`src/rtl/bennett_inst_dispatch.sv`:
```
// bennett_inst_dispatch
//
// Instruction dispatcher for an adiabatic datapath. It sits behind the Bennett
// square-ramp clock generator. Host instructions are queued in a small FIFO.
// On every rising edge of inst_flag, exactly one instruction (or a NOP bubble)
// is launched. It is then held on cur_inst for the whole forward/reverse ramp.
// The block also checks that inst_flag and mclk rises alternate. It pulses
// retire when the reverse ramp starts on a real instruction.
//
// Handshake (host side): a transfer happens in every cycle where
// in_valid && in_ready. in_ready depends only on the FIFO fill level
// (in_ready = !full). The host may hold in_valid high for as long as it likes.
// in_inst must stay stable while in_valid is high and in_ready is low.
//
// Ports:
//   clk          system clock (shared with the Bennett clock generator)
//   reset        asynchronous, active-high
//   in_valid     host instruction valid
//   in_ready     FIFO can accept an entry
//   in_inst      host instruction
//   inst_flag    instFlag from the generator (rising edge = dispatch)
//   mclk         Mclk from the generator (rising edge = reverse ramp begins)
//   cur_inst     instruction presented to the datapath
//   cur_valid    cur_inst is a real instruction, not a bubble
//   bubble       one-cycle pulse: a dispatch happened with the FIFO empty
//   retire       one-cycle pulse on an mclk rise while cur_valid is high
//   fifo_count   number of FIFO entries held
//   cycle_count  dispatches since reset (wraps at 2^16)
//   err_seq      sticky sequencing error
//   state        debug view of the sequencer: 0 = SYNC, 1 = FWD, 2 = REV
module bennett_inst_dispatch #(
   parameter int                 INST_W    = 16,
   parameter int                 DEPTH     = 4,
   parameter logic [INST_W-1:0]  NOP_VALUE = '0
) (
   input  logic                      clk,
   input  logic                      reset,
   input  logic                      in_valid,
   output logic                      in_ready,
   input  logic [INST_W-1:0]         in_inst,
   input  logic                      inst_flag,
   input  logic                      mclk,
   output logic [INST_W-1:0]         cur_inst,
   output logic                      cur_valid,
   output logic                      bubble,
   output logic                      retire,
   output logic [$clog2(DEPTH):0]    fifo_count,
   output logic [15:0]               cycle_count,
   output logic                      err_seq,
   output logic [1:0]                state
);

   localparam int AW = $clog2(DEPTH);
   localparam int CW = AW + 1;

   typedef enum logic [1:0] {
      SYNC = 2'd0,
      FWD  = 2'd1,
      REV  = 2'd2
   } state_t;

   state_t state_q, state_n;

   logic              flag_d, mclk_d;
   logic              flag_rise, mclk_rise;
   logic [AW-1:0]     wr_ptr, rd_ptr;
   logic [INST_W-1:0] mem [DEPTH];
   logic              empty, full, push, pop;
   logic              err_set, retire_set;

   assign state     = state_q;
   assign flag_rise = inst_flag & ~flag_d;
   assign mclk_rise = mclk & ~mclk_d;

   assign empty    = (fifo_count == '0);
   assign full     = (fifo_count == CW'(DEPTH));
   assign in_ready = ~full;
   assign push     = in_valid & in_ready;
   // The pop looks only at the registered count. An entry pushed in the same
   // cycle as flag_rise is not visible yet, so that dispatch becomes a bubble.
   assign pop      = flag_rise & ~empty;

   // Storage needs no reset. Resetting the pointers and the count discards
   // whatever is left in the FIFO.
   always_ff @(posedge clk) begin
      if (push) mem[wr_ptr] <= in_inst;
   end

   // The sequencer only decides the phase, the error flag and the retire pulse.
   // Every flag_rise dispatches, whatever the current phase is.
   always_comb begin
      state_n    = state_q;
      err_set    = 1'b0;
      retire_set = 1'b0;
      // Both edges in one cycle are always illegal. Only the flag action applies.
      if (flag_rise && mclk_rise) err_set = 1'b1;
      case (state_q)
         SYNC: begin
            if (flag_rise) state_n = FWD;
         end
         FWD: begin
            if (flag_rise) begin
               err_set = 1'b1;
            end else if (mclk_rise) begin
               state_n    = REV;
               retire_set = cur_valid;
            end
         end
         REV: begin
            if (flag_rise)      state_n = FWD;
            else if (mclk_rise) err_set = 1'b1;
         end
         default: state_n = SYNC;
      endcase
   end

   always_ff @(posedge clk or posedge reset) begin
      if (reset) begin
         state_q     <= SYNC;
         flag_d      <= 1'b0;
         mclk_d      <= 1'b0;
         wr_ptr      <= '0;
         rd_ptr      <= '0;
         fifo_count  <= '0;
         cur_inst    <= NOP_VALUE;
         cur_valid   <= 1'b0;
         bubble      <= 1'b0;
         retire      <= 1'b0;
         cycle_count <= '0;
         err_seq     <= 1'b0;
      end else begin
         state_q <= state_n;
         flag_d  <= inst_flag;
         mclk_d  <= mclk;
         bubble  <= flag_rise & empty;
         retire  <= retire_set;
         if (err_set) err_seq <= 1'b1;

         if (flag_rise) begin
            cycle_count <= cycle_count + 16'd1;
            if (!empty) begin
               cur_inst  <= mem[rd_ptr];
               cur_valid <= 1'b1;
            end else begin
               cur_inst  <= NOP_VALUE;
               cur_valid <= 1'b0;
            end
         end

         if (push) wr_ptr <= wr_ptr + AW'(1);
         if (pop)  rd_ptr <= rd_ptr + AW'(1);
         case ({push, pop})
            2'b10:   fifo_count <= fifo_count + CW'(1);
            2'b01:   fifo_count <= fifo_count - CW'(1);
            default: fifo_count <= fifo_count;
         endcase
      end
   end

endmodule

```
`config.mk`:
```
export PLATFORM = ihp-sg13g2
export DESIGN_NAME = bennett_inst_dispatch
export DESIGN_NICKNAME = d
export VERILOG_FILES = /design/src/rtl/bennett_inst_dispatch.sv
export SDC_FILE = /design/constraint.sdc
export NUM_CORES = 1
export LEC_CHECK = 0
export BUFFER_PORTS_ARGS = -buffer_cell sg13g2_buf_4
export CAP_MARGIN = 10
export CORE_MARGIN = 20
export CORE_UTILIZATION = 30
export CTS_CLUSTER_SIZE = 8
export DETAILED_ROUTE_END_ITERATION = 16
export GPL_ROUTABILITY_DRIVEN = 0
export PLACE_DENSITY_LB_ADDON = 0.15
export SLEW_MARGIN = 0
export SYNTH_ARGS = -nofsm -noshare
export SYNTH_HDL_FRONTEND = slang
export SYNTH_SLANG_ARGS = --single-unit
```
`constraint.sdc`:
```
create_clock -name clk -period 1.6 [get_ports clk]
set_input_delay 0.32 -clock clk [delete_from_list [all_inputs] [get_ports clk]]
set_output_delay 0.32 -clock clk [all_outputs]
set_load 0.02 [all_outputs]
```
==> results of run 1 <==
[logic make-up (layout without fill, tap and decap cells)]
family,count (synthesis),after routing
xor+xnor,22,22
simple gates,50,50
compound gates,25,25
flops,111,111
mux,80,80
buf+inv,36,131
other cells,1,64
[area by class of cell]
type                    instances  share of cell area (%)
flip-flops and latches        111                    50.3
multi-input cells             177                    26.3
repair buffers                 93                    11.2
clock buffers                  17                    6.93
tie cells                      64                    4.30
inverters                      20                    1.01
clock inverters                 1                  0.0503
[per-layer routing]
layer / up-vias / share of wire, % / track usage (%)
Metal1: 1518 / - / -
Metal2: 1238 / 51 / 10.2
Metal3: 17 / 48 / 8.18
Metal4: 0 / 1.1 / 0.111
Metal5: - / 0 / 0
[sequential cells by signal, indices dropped and copies added, names as in the netlist, 2 cells and up]
register     flops
cur_inst        16
cycle_count     16
fifo_count       3
mem             64
rd_ptr           2
state            2
wr_ptr           2
[worst max-delay path, delay by kind of cell, from the launching register on]
kind	cells	cell delay [ps]
compound gates	1	180
buf+inv	1	260
flops	1	260
mux	1	190
simple gates	2	260
[path summary, 6_finish.rpt]
path                            startpoint  slack [ps]  depth (start not counted)               to
max                          fifo_count[1]         330                          5       mem[2][13]
min                                   mclk         110                          1           mclk_d
max reg2reg                  fifo_count[1]         330                          5       mem[2][13]
min reg2reg                cycle_count[15]         290                          1  cycle_count[15]
max in group asynchronous            reset         900                          4     cur_inst[11]
min in group asynchronous            reset         350                          2           retire
[placed cells by master, fill, tap and decap left out, types with 2 or more instances in the layout]
master	count
buf_4	65
nand2_1	12
buf_2	6
buf_16	16
a21oi_1	3
xnor2_1	16
buf_8	4
inv_1	21
xor2_1	6
nor2_1	7
nor3_1	3
a22oi_1	17
nor2b_1	6
buf_1	19
tiehi	64
nand3_1	3
mux2_1	64
nand3b_1	3
a221oi_1	2
mux4_1	16
nand4_1	5
dfrbpq_1	111
nand2b_1	4
[through the flow]
step	setup slack, ps	cell area, um^2
global route	172	10800
detailed placement	217	10100
finish	328	10800
CTS	294	10800
global placement	215	10100
floorplan	251	9090
[power groups by stage]
stage,sequential (mW),clock [mW],combinational (mW)
after floorplan,5.85,0,1.73
after global placement,5.89,0,2.50
after detailed placement,5.90,0,2.52
after CTS,5.87,2.31,2.54
after global routing,5.96,2.40,2.70
final,5.85,2.26,2.47
==> run_results.csv, run 1 <==
group,metric,value,unit
critical_path,critPathLaunchType,"register",
cells_and_area,nFillCells,1694,
routing,wire_per_inst,30.0,um
cells_and_area,finish.utilization,38.4,%
pwr,p_leak,1170,nW
cells_and_area,regArea,0.00544,mm^2
routing,dr_wl_metal3,6990,um
timing,fin_crit,1270,ps
logic_synthesis,synth.yosys.seq_area_share,63.0,%
grt,grt_overflow,0,
die,core,0.0282,mm^2
logic_synthesis,synth_comb_area_leader,"multiplexers",
cts,cts_made_buffers,17,
placement,io_buffer_count,62,
cells_and_area,fin_cells,483,
grt,grtUsageTotal,4.59,%
cells_and_area,fin_nets,505,
pwr,power.total,10.6,mW
cts,clkTransAtPathRegs,30,ps
die,row_count,44,
pwr,intPower,8.40,mW
logic_synthesis,ys_types,32,
pwr,p_sw,2.18,mW
timing,drv_fanout,1,
timing,fin_worst_skew,6.68,ps
die,die_area,0.0439,mm^2
critical_path,path_cells,"nor2_2 -> a21oi_2 -> nand3b_1 -> buf_1 -> mux2_1",
worst_hold_path,hold_path.class,"in2reg",
routing,drt_first_pass_iters,4,
cts,postCtsHoldBufs,0,
pwr,pwr-share-seq,55.3,%
critical_path,worstSetupPathType,"reg2reg",
critical_path,crit_arrival,1450,ps
die,n_tap_cell,0,
critical_path,cp_max_fo,8,
timing,whs,109,ps
routing,routed_wirelength,14500,um
timing,hold_viol,0,
grt,grt_max_degree,17,
routing,drc,0,
run,drv_cap,0,
pwr,powerDensity,978,mW/mm^2
logic_synthesis,synthTopCellsByCount,"dfrbpq_1 (111), mux2_1 (64), inv_1 (20)",
logic_synthesis,avgSynthCellArea,26.6,um^2
timing,setup_tns,0,ps
cells_and_area,area_growth,25.3,%
pwr,swShare,20.6,%
routing,dr.first_iter.drc_count,95,
cts,cts_setup_buffers,0,
critical_path,cp_slowest_cell,"dfrbpq_1",
logic_synthesis,yosys.area.top_type_share,63.0,%
timing,fin_crit_sh,79.5,%
cts,clk_latency,300,ps
timing,fmax,0.786,GHz
cells_and_area,multi_input_area,0.00284,mm^2
pwr,clkPwrFrac,21.3,%
cts,cts_resized,0,
placement,dp_hpwl,11300,um
logic_synthesis,yosys_warnings,1,
cts,numClockSinks,111,
timing,rsz0062_at_grt,"false",
routing,route.metal4.wl,156,um
grt,antenna_found_initial,0,
routing,wl_metal2,7330,um
logic_synthesis,yosysMostFrequentCell,"dfrbpq_1",
logic_synthesis,synth-simple-area-share,5.47,%
cells_and_area,layout-drive-gt1-share,19.9,%
critical_path,cpPeakStageDelay,260,ps
routing,num_vias,2773,
critical_path,critPathCaptureType,"register",
timing,slew_headroom,80.7,%
cts,clockBufferDepth,2,
logic_synthesis,yosys.area.top_type,"dfrbpq_1",
die,fp.dieH,210,um
logic_synthesis,netlist_area,0.00863,mm^2
placement,placedCellCount,465,
timing,setup_violations,0,
logic_synthesis,synth-xor-area-share,3.70,%
die,die_w,210,um
logic_synthesis,synth_compound_area_share,3.21,%
pwr,p_comb_share,23.4,%
timing,maxSlewViolCount,0,
die,num_io_pins,63,
die,floorplan.initialDensity,30.6,%
grt,grt_pass1_wl,22400,um
pwr,ir_drop,13400,uV
cts,cts_tree,"built",
grt,grt_pass1_vias,3150,
logic_synthesis,synth_area_leaders,"dfrbpq_1 (63%), mux2_1 (13%), mux4_1 (7.1%)",
cts,cts_max_level,4,
logic_synthesis,synth-seq-cells,111,
critical_path,worstPathRequired,1780,ps
logic_synthesis,yosys_most_used_dff,"dfrbpq_1",
cts,cts_root_buf,"buf_8",
routing,viasPerCell,5.74,
outcome,status,"finished, violations left",
logic_synthesis,syn_inst,325,
logic_synthesis,synthMuxAreaShare,20.5,%
cells_and_area,diodes,0,
outcome,violations,"max-fanout violations",
timing,tightest_slew,485,ps
routing,postRouteAntennaNets,0,
Note: power is estimated with default switching activity, not from simulation.
==> run 2: changes to the inputs <==
Clock period 1.6 ns to 1.2 ns, I/O delays scaled along.
==> run_results.csv, run 2 (same netlist as run 1, synthesis figures left out) <==
group,metric,value,unit
cells_and_area,final_area,0.0109,mm^2
cells_and_area,fin_cells,493,
grt,grt_pass1_wl,22700,um
timing,maxSlewViolCount,0,
grt,antenna_found_initial,0,
cts,cts_max_level,4,
critical_path,worstPathRequired,1380,ps
cells_and_area,regArea,0.00544,mm^2
outcome,status,"finished, violations left",
critical_path,cpPeakStageDelay,250,ps
placement,placedCellCount,474,
cells_and_area,area_growth,26.6,%
pwr,pwr-share-seq,54.4,%
critical_path,rr_startpoint,"cycle_count[9]",
worst_hold_path,holdPathStages,1,
timing,fin_crit_sh,88.9,%
routing,dr_wl_metal3,7090,um
cells_and_area,finish.utilization,38.8,%
critical_path,critPathCapture,"cycle_count[15]",
timing,tightest_slew,258,ps
cts,cts_tree,"built",
grt,grtUsageTotal,4.73,%
cells_and_area,layout-drive-gt1-share,20.7,%
pwr,swShare,20.8,%
critical_path,path_cells,"nand4_1 -> nor4_2 -> nand3_1 -> xnor2_1",
worst_hold_path,hold_path.class,"in2reg",
placement,pre_cts_slack,50.2,ps
placement,dp_hpwl,11200,um
cells_and_area,top_register,"mem",
cts,clk_latency,300,ps
cts,clkTransAtPathRegs,30,ps
die,row_count,44,
timing,slew_headroom,89.7,%
die,num_io_pins,63,
cells_and_area,largest_reg_flops,64,
cells_and_area,nFillCells,1692,
pwr,intPower,11.2,mW
routing,wl_metal2,7710,um
pwr,ir_drop,19000,uV
cts,cts_made_buffers,17,
routing,routed_wirelength,14800,um
timing,setup_tns,0,ps
grt,grt_max_degree,17,
outcome,violations,"max-fanout violations",
cells_and_area,largestRegisters,"mem x64, cur_inst x16, cycle_count x16",
timing,rsz0062_at_grt,"false",
critical_path,cp_max_fo,4,
die,die_w,210,um
die,core,0.0282,mm^2
critical_path,r2r_slack,130,ps
cts,cts_setup_buffers,0,
routing,maxUsedRoutingLayer,"Metal4",
cts,clockBufferDepth,2,
critical_path,critPathLaunchType,"register",
pwr,power.total,14.2,mW
routing,num_vias,2809,
timing,worst_slack,133,ps
critical_path,critPathCaptureType,"register",
timing,whs,37.3,ps
critical_path,crit_family,"simple AND/OR/NAND/NOR gates",
timing,hold_viol,0,
timing,setup_violations,0,
critical_path,crit_arrival,1250,ps
cells_and_area,final_common_cell,"dfrbpq_1",
routing,drc,0,
cells_and_area,fin_nets,515,
routing,postRouteAntennaNets,0,
pwr,p_comb_share,24.2,%
critical_path,cp.depth,4,
routing,viasPerCell,5.70,
routing,dr.first_iter.drc_count,60,
placement,placed_area,0.0102,mm^2
placement,io_buffer_count,62,
cts,cts_root_buf,"buf_8",
critical_path,critical_path.startpoint,"cycle_count[9]",
pwr,p_leak,1160,nW
grt,grt_pass1_vias,3149,
critical_path,r2r-end,"cycle_count[15]",
timing,fmax,0.937,GHz
routing,route.metal4.wl,53,um
critical_path,worstSetupPathType,"reg2reg",
cells_and_area,multi_input_area,0.00284,mm^2
timing,fin_worst_skew,5.10,ps
cts,cts_resized,0,
routing,drt_first_pass_iters,4,
pwr,clkPwrFrac,21.4,%
die,floorplan.initialDensity,30.6,%
die,fp.dieH,210,um
routing,wire_per_inst,30.1,um
critical_path,cp_slowest_cell,"nor4_2",
timing,fin_crit,1070,ps
cts,numClockSinks,111,
timing,drv_fanout,1,
critical_path,worstRegToRegCells,4,
pwr,p_sw,2.96,mW
pwr,powerDensity,1300,mW/mm^2
die,die_area,0.0439,mm^2
cells_and_area,final_cell_mix,"dfrbpq_1 (111), buf_4 (67), mux2_1 (64), tiehi (64), buf_1 (23)",
grt,grt_overflow,0,
die,n_tap_cell,0,
critical_path,path_buf_inv,0,
cells_and_area,diodes,0,
run,drv_cap,0,
## run 2: power by group through the flow
stage | clock, mW | combinational (mW) | sequential, mW
2_1_floorplan | 0 | 2.31 | 7.80
3_3_place_gp | 0 | 3.48 | 7.79
3_5_place_dp | 0 | 3.50 | 7.79
4_1_cts | 3.11 | 3.52 | 7.75
5_1_grt | 3.24 | 3.73 | 7.87
6_report | 3.04 | 3.43 | 7.72
## run 2: per-layer routing
metal / up-vias / global-route usage, %
Metal1: 1544 / -
Metal2: 1259 / 10.9
Metal3: 6 / 8.25
Metal4: 0 / 0.0301
Metal5: - / 0
## run 2: final cells by class
cell class | count | share of cell area [%]
clock inverters | 1 | 0.0498
inverters | 20 | 1.01
multi-input cells | 177 | 26.0
tie cells | 64 | 4.25
repair buffers | 103 | 12.1
flip-flops and latches | 111 | 49.8
clock buffers | 17 | 6.86
## run 2: worst min path at each step
stage	slack, ps	start	end
detailed placement	280	cycle_count[15]	cycle_count[15]
floorplan	270	inst_flag	flag_d
finish	40	inst_flag	flag_d
global placement	270	cycle_count[15]	cycle_count[15]
global route	5	inst_flag	flag_d
CTS	8	mclk	mclk_d
## run 2: timing repair
item | 4_1_cts | 5_1_grt
hold endpoints to repair | 0 | 1
setup endpoints to repair | 0 | 1
hold buffers | 0 | 1
==> run 3: changes to the inputs <==
Settings changed: CTS_BUF_LIST set to sg13g2_buf_8, GPL_TIMING_DRIVEN set to 0.
==> run_results.csv, run 3 (same netlist as run 1, synthesis figures left out) <==
group,metric,value,unit
outcome,status,"finished, violations left",
outcome,violations,"max-fanout violations",
cells_and_area,fin_nets,519,
placement,dp_hpwl,11700,um
cts,cts_root_buf,"buf_8",
placement,placed_area,0.0101,mm^2
timing,worst_slack,69.2,ps
critical_path,worstSetupPathType,"reg2reg",
cells_and_area,final_common_cell,"dfrbpq_1",
cells_and_area,layout-drive-gt1-share,23.1,%
grt,grtUsageTotal,5.08,%
grt,grt_pass1_wl,24400,um
cts,clockBufferDepth,2,
timing,drv_fanout,1,
routing,wire_per_inst,32.2,um
timing,fmax,0.884,GHz
pwr,powerDensity,1240,mW/mm^2
routing,drt_first_pass_iters,4,
cells_and_area,largest_reg_flops,64,
cells_and_area,final_cell_mix,"dfrbpq_1 (109), buf_4 (68), mux2_1 (64), tiehi (64), buf_8 (26)",
timing,setup_violations,0,
cts,cts_tree,"built",
timing,rsz0062_at_grt,"false",
die,die_w,210,um
grt,antenna_found_initial,0,
die,n_tap_cell,0,
cts,clk_latency,230,ps
routing,drc,0,
routing,viasPerCell,5.72,
routing,postRouteAntennaNets,0,
cts,numClockSinks,111,
critical_path,crit_arrival,1250,ps
worst_hold_path,hold_path.class,"in2reg",
critical_path,cp_max_fo,8,
grt,grt_max_degree,17,
placement,pre_cts_slack,-586,ps
routing,dr.first_iter.drc_count,75,
critical_path,critPathLaunchType,"register",
die,num_io_pins,63,
routing,routed_wirelength,16000,um
cells_and_area,nFillCells,1701,
cells_and_area,finish.utilization,38.5,%
die,fp.dieH,210,um
placement,io_buffer_count,62,
timing,tightest_slew,273,ps
timing,slew_headroom,89.1,%
timing,fin_crit,1130,ps
timing,hold_viol,0,
critical_path,worstPathRequired,1320,ps
cells_and_area,largestRegisters,"mem x64, cur_inst x16, cycle_count x16",
timing,whs,99.5,ps
timing,fin_worst_skew,2.90,ps
die,row_count,44,
run,drv_cap,0,
die,die_area,0.0439,mm^2
timing,fin_crit_sh,94.2,%
pwr,ir_drop,70700,uV
grt,grt_pass1_vias,3226,
grt,grt_overflow,0,
cells_and_area,final_area,0.0109,mm^2
die,core,0.0282,mm^2
cells_and_area,top_register,"mem",
cts,cts_made_buffers,17,
cts,clkTransAtPathRegs,30,ps
cells_and_area,area_growth,25.7,%
pwr,p_leak,1160,nW
critical_path,critPathCaptureType,"register",
cells_and_area,diodes,0,
cts,cts_max_level,4,
die,floorplan.initialDensity,30.6,%
routing,num_vias,2843,
timing,maxSlewViolCount,0,
-- run 3: area by class of cell --
| cell class | count | area [um^2] | share of cell area (%) |
|---|---|---|---|
| sequential | 111 | 5440 | 50.1 |
| multi-input combinational | 177 | 2840 | 26.2 |
| timing repair buffer | 92 | 1330 | 12.3 |
| tie | 64 | 464 | 4.28 |
| clock buffer | 17 | 401 | 3.70 |
| buffer | 15 | 254 | 2.34 |
| inverter | 20 | 111 | 1.02 |
| clock inverter | 1 | 5.44 | 0.0502 |
-- run 3: report_power, final --
part           internal, mW  switching (mW)
combinational          2.37            1.37
sequential             7.13           0.620
clock                  1.04           0.871
total                  10.5            2.86
-- run 3: path summary, 6_finish.rpt --
kind                                      start  cells after the start         endpoint  slack, ps
worst max-delay path              fifo_count[0]                      7        mem[3][4]         70
worst min-delay path                       mclk                      1           mclk_d        100
worst max register to register    fifo_count[0]                      7        mem[3][4]         70
worst min register to register  cycle_count[15]                      1  cycle_count[15]        280
max in group asynchronous                 reset                      5           bubble        210
min in group asynchronous                 reset                      3   cycle_count[0]        480
-- run 3: worst max-delay path, cell delays in order, from the launching register on --
cell      delay, ps
dfrbpq_2        200
buf_8            80
nor2_2           40
a21oi_2         120
and3_1          160
buf_8            80
buf_2           140
mux2_1          180
-- run 3: metal layers --
layer	vias up	track usage [%]	wire length (um)
Metal5	-	0	0
Metal4	0	0	101
Metal3	17	8.25	7270
Metal2	1277	12.5	8610
Metal1	1549	-	-
-- run 3: timing repair --
item                                    CTS  global route
setup buffers                             6             4
pin swaps                                 4             2
hold buffers                              0             0
endpoints found under the setup margin   81            63
resized for setup                        28            10
-- run 3: through the flow --
step	setup TNS, ps	total power, mW	cells
floorplan	0	10.1	388
global placement	-98.9	11.2	450
detailed placement	-21650	11.4	470
CTS	0	13.5	494
global route	0	14.0	497
finish	0	13.4	497
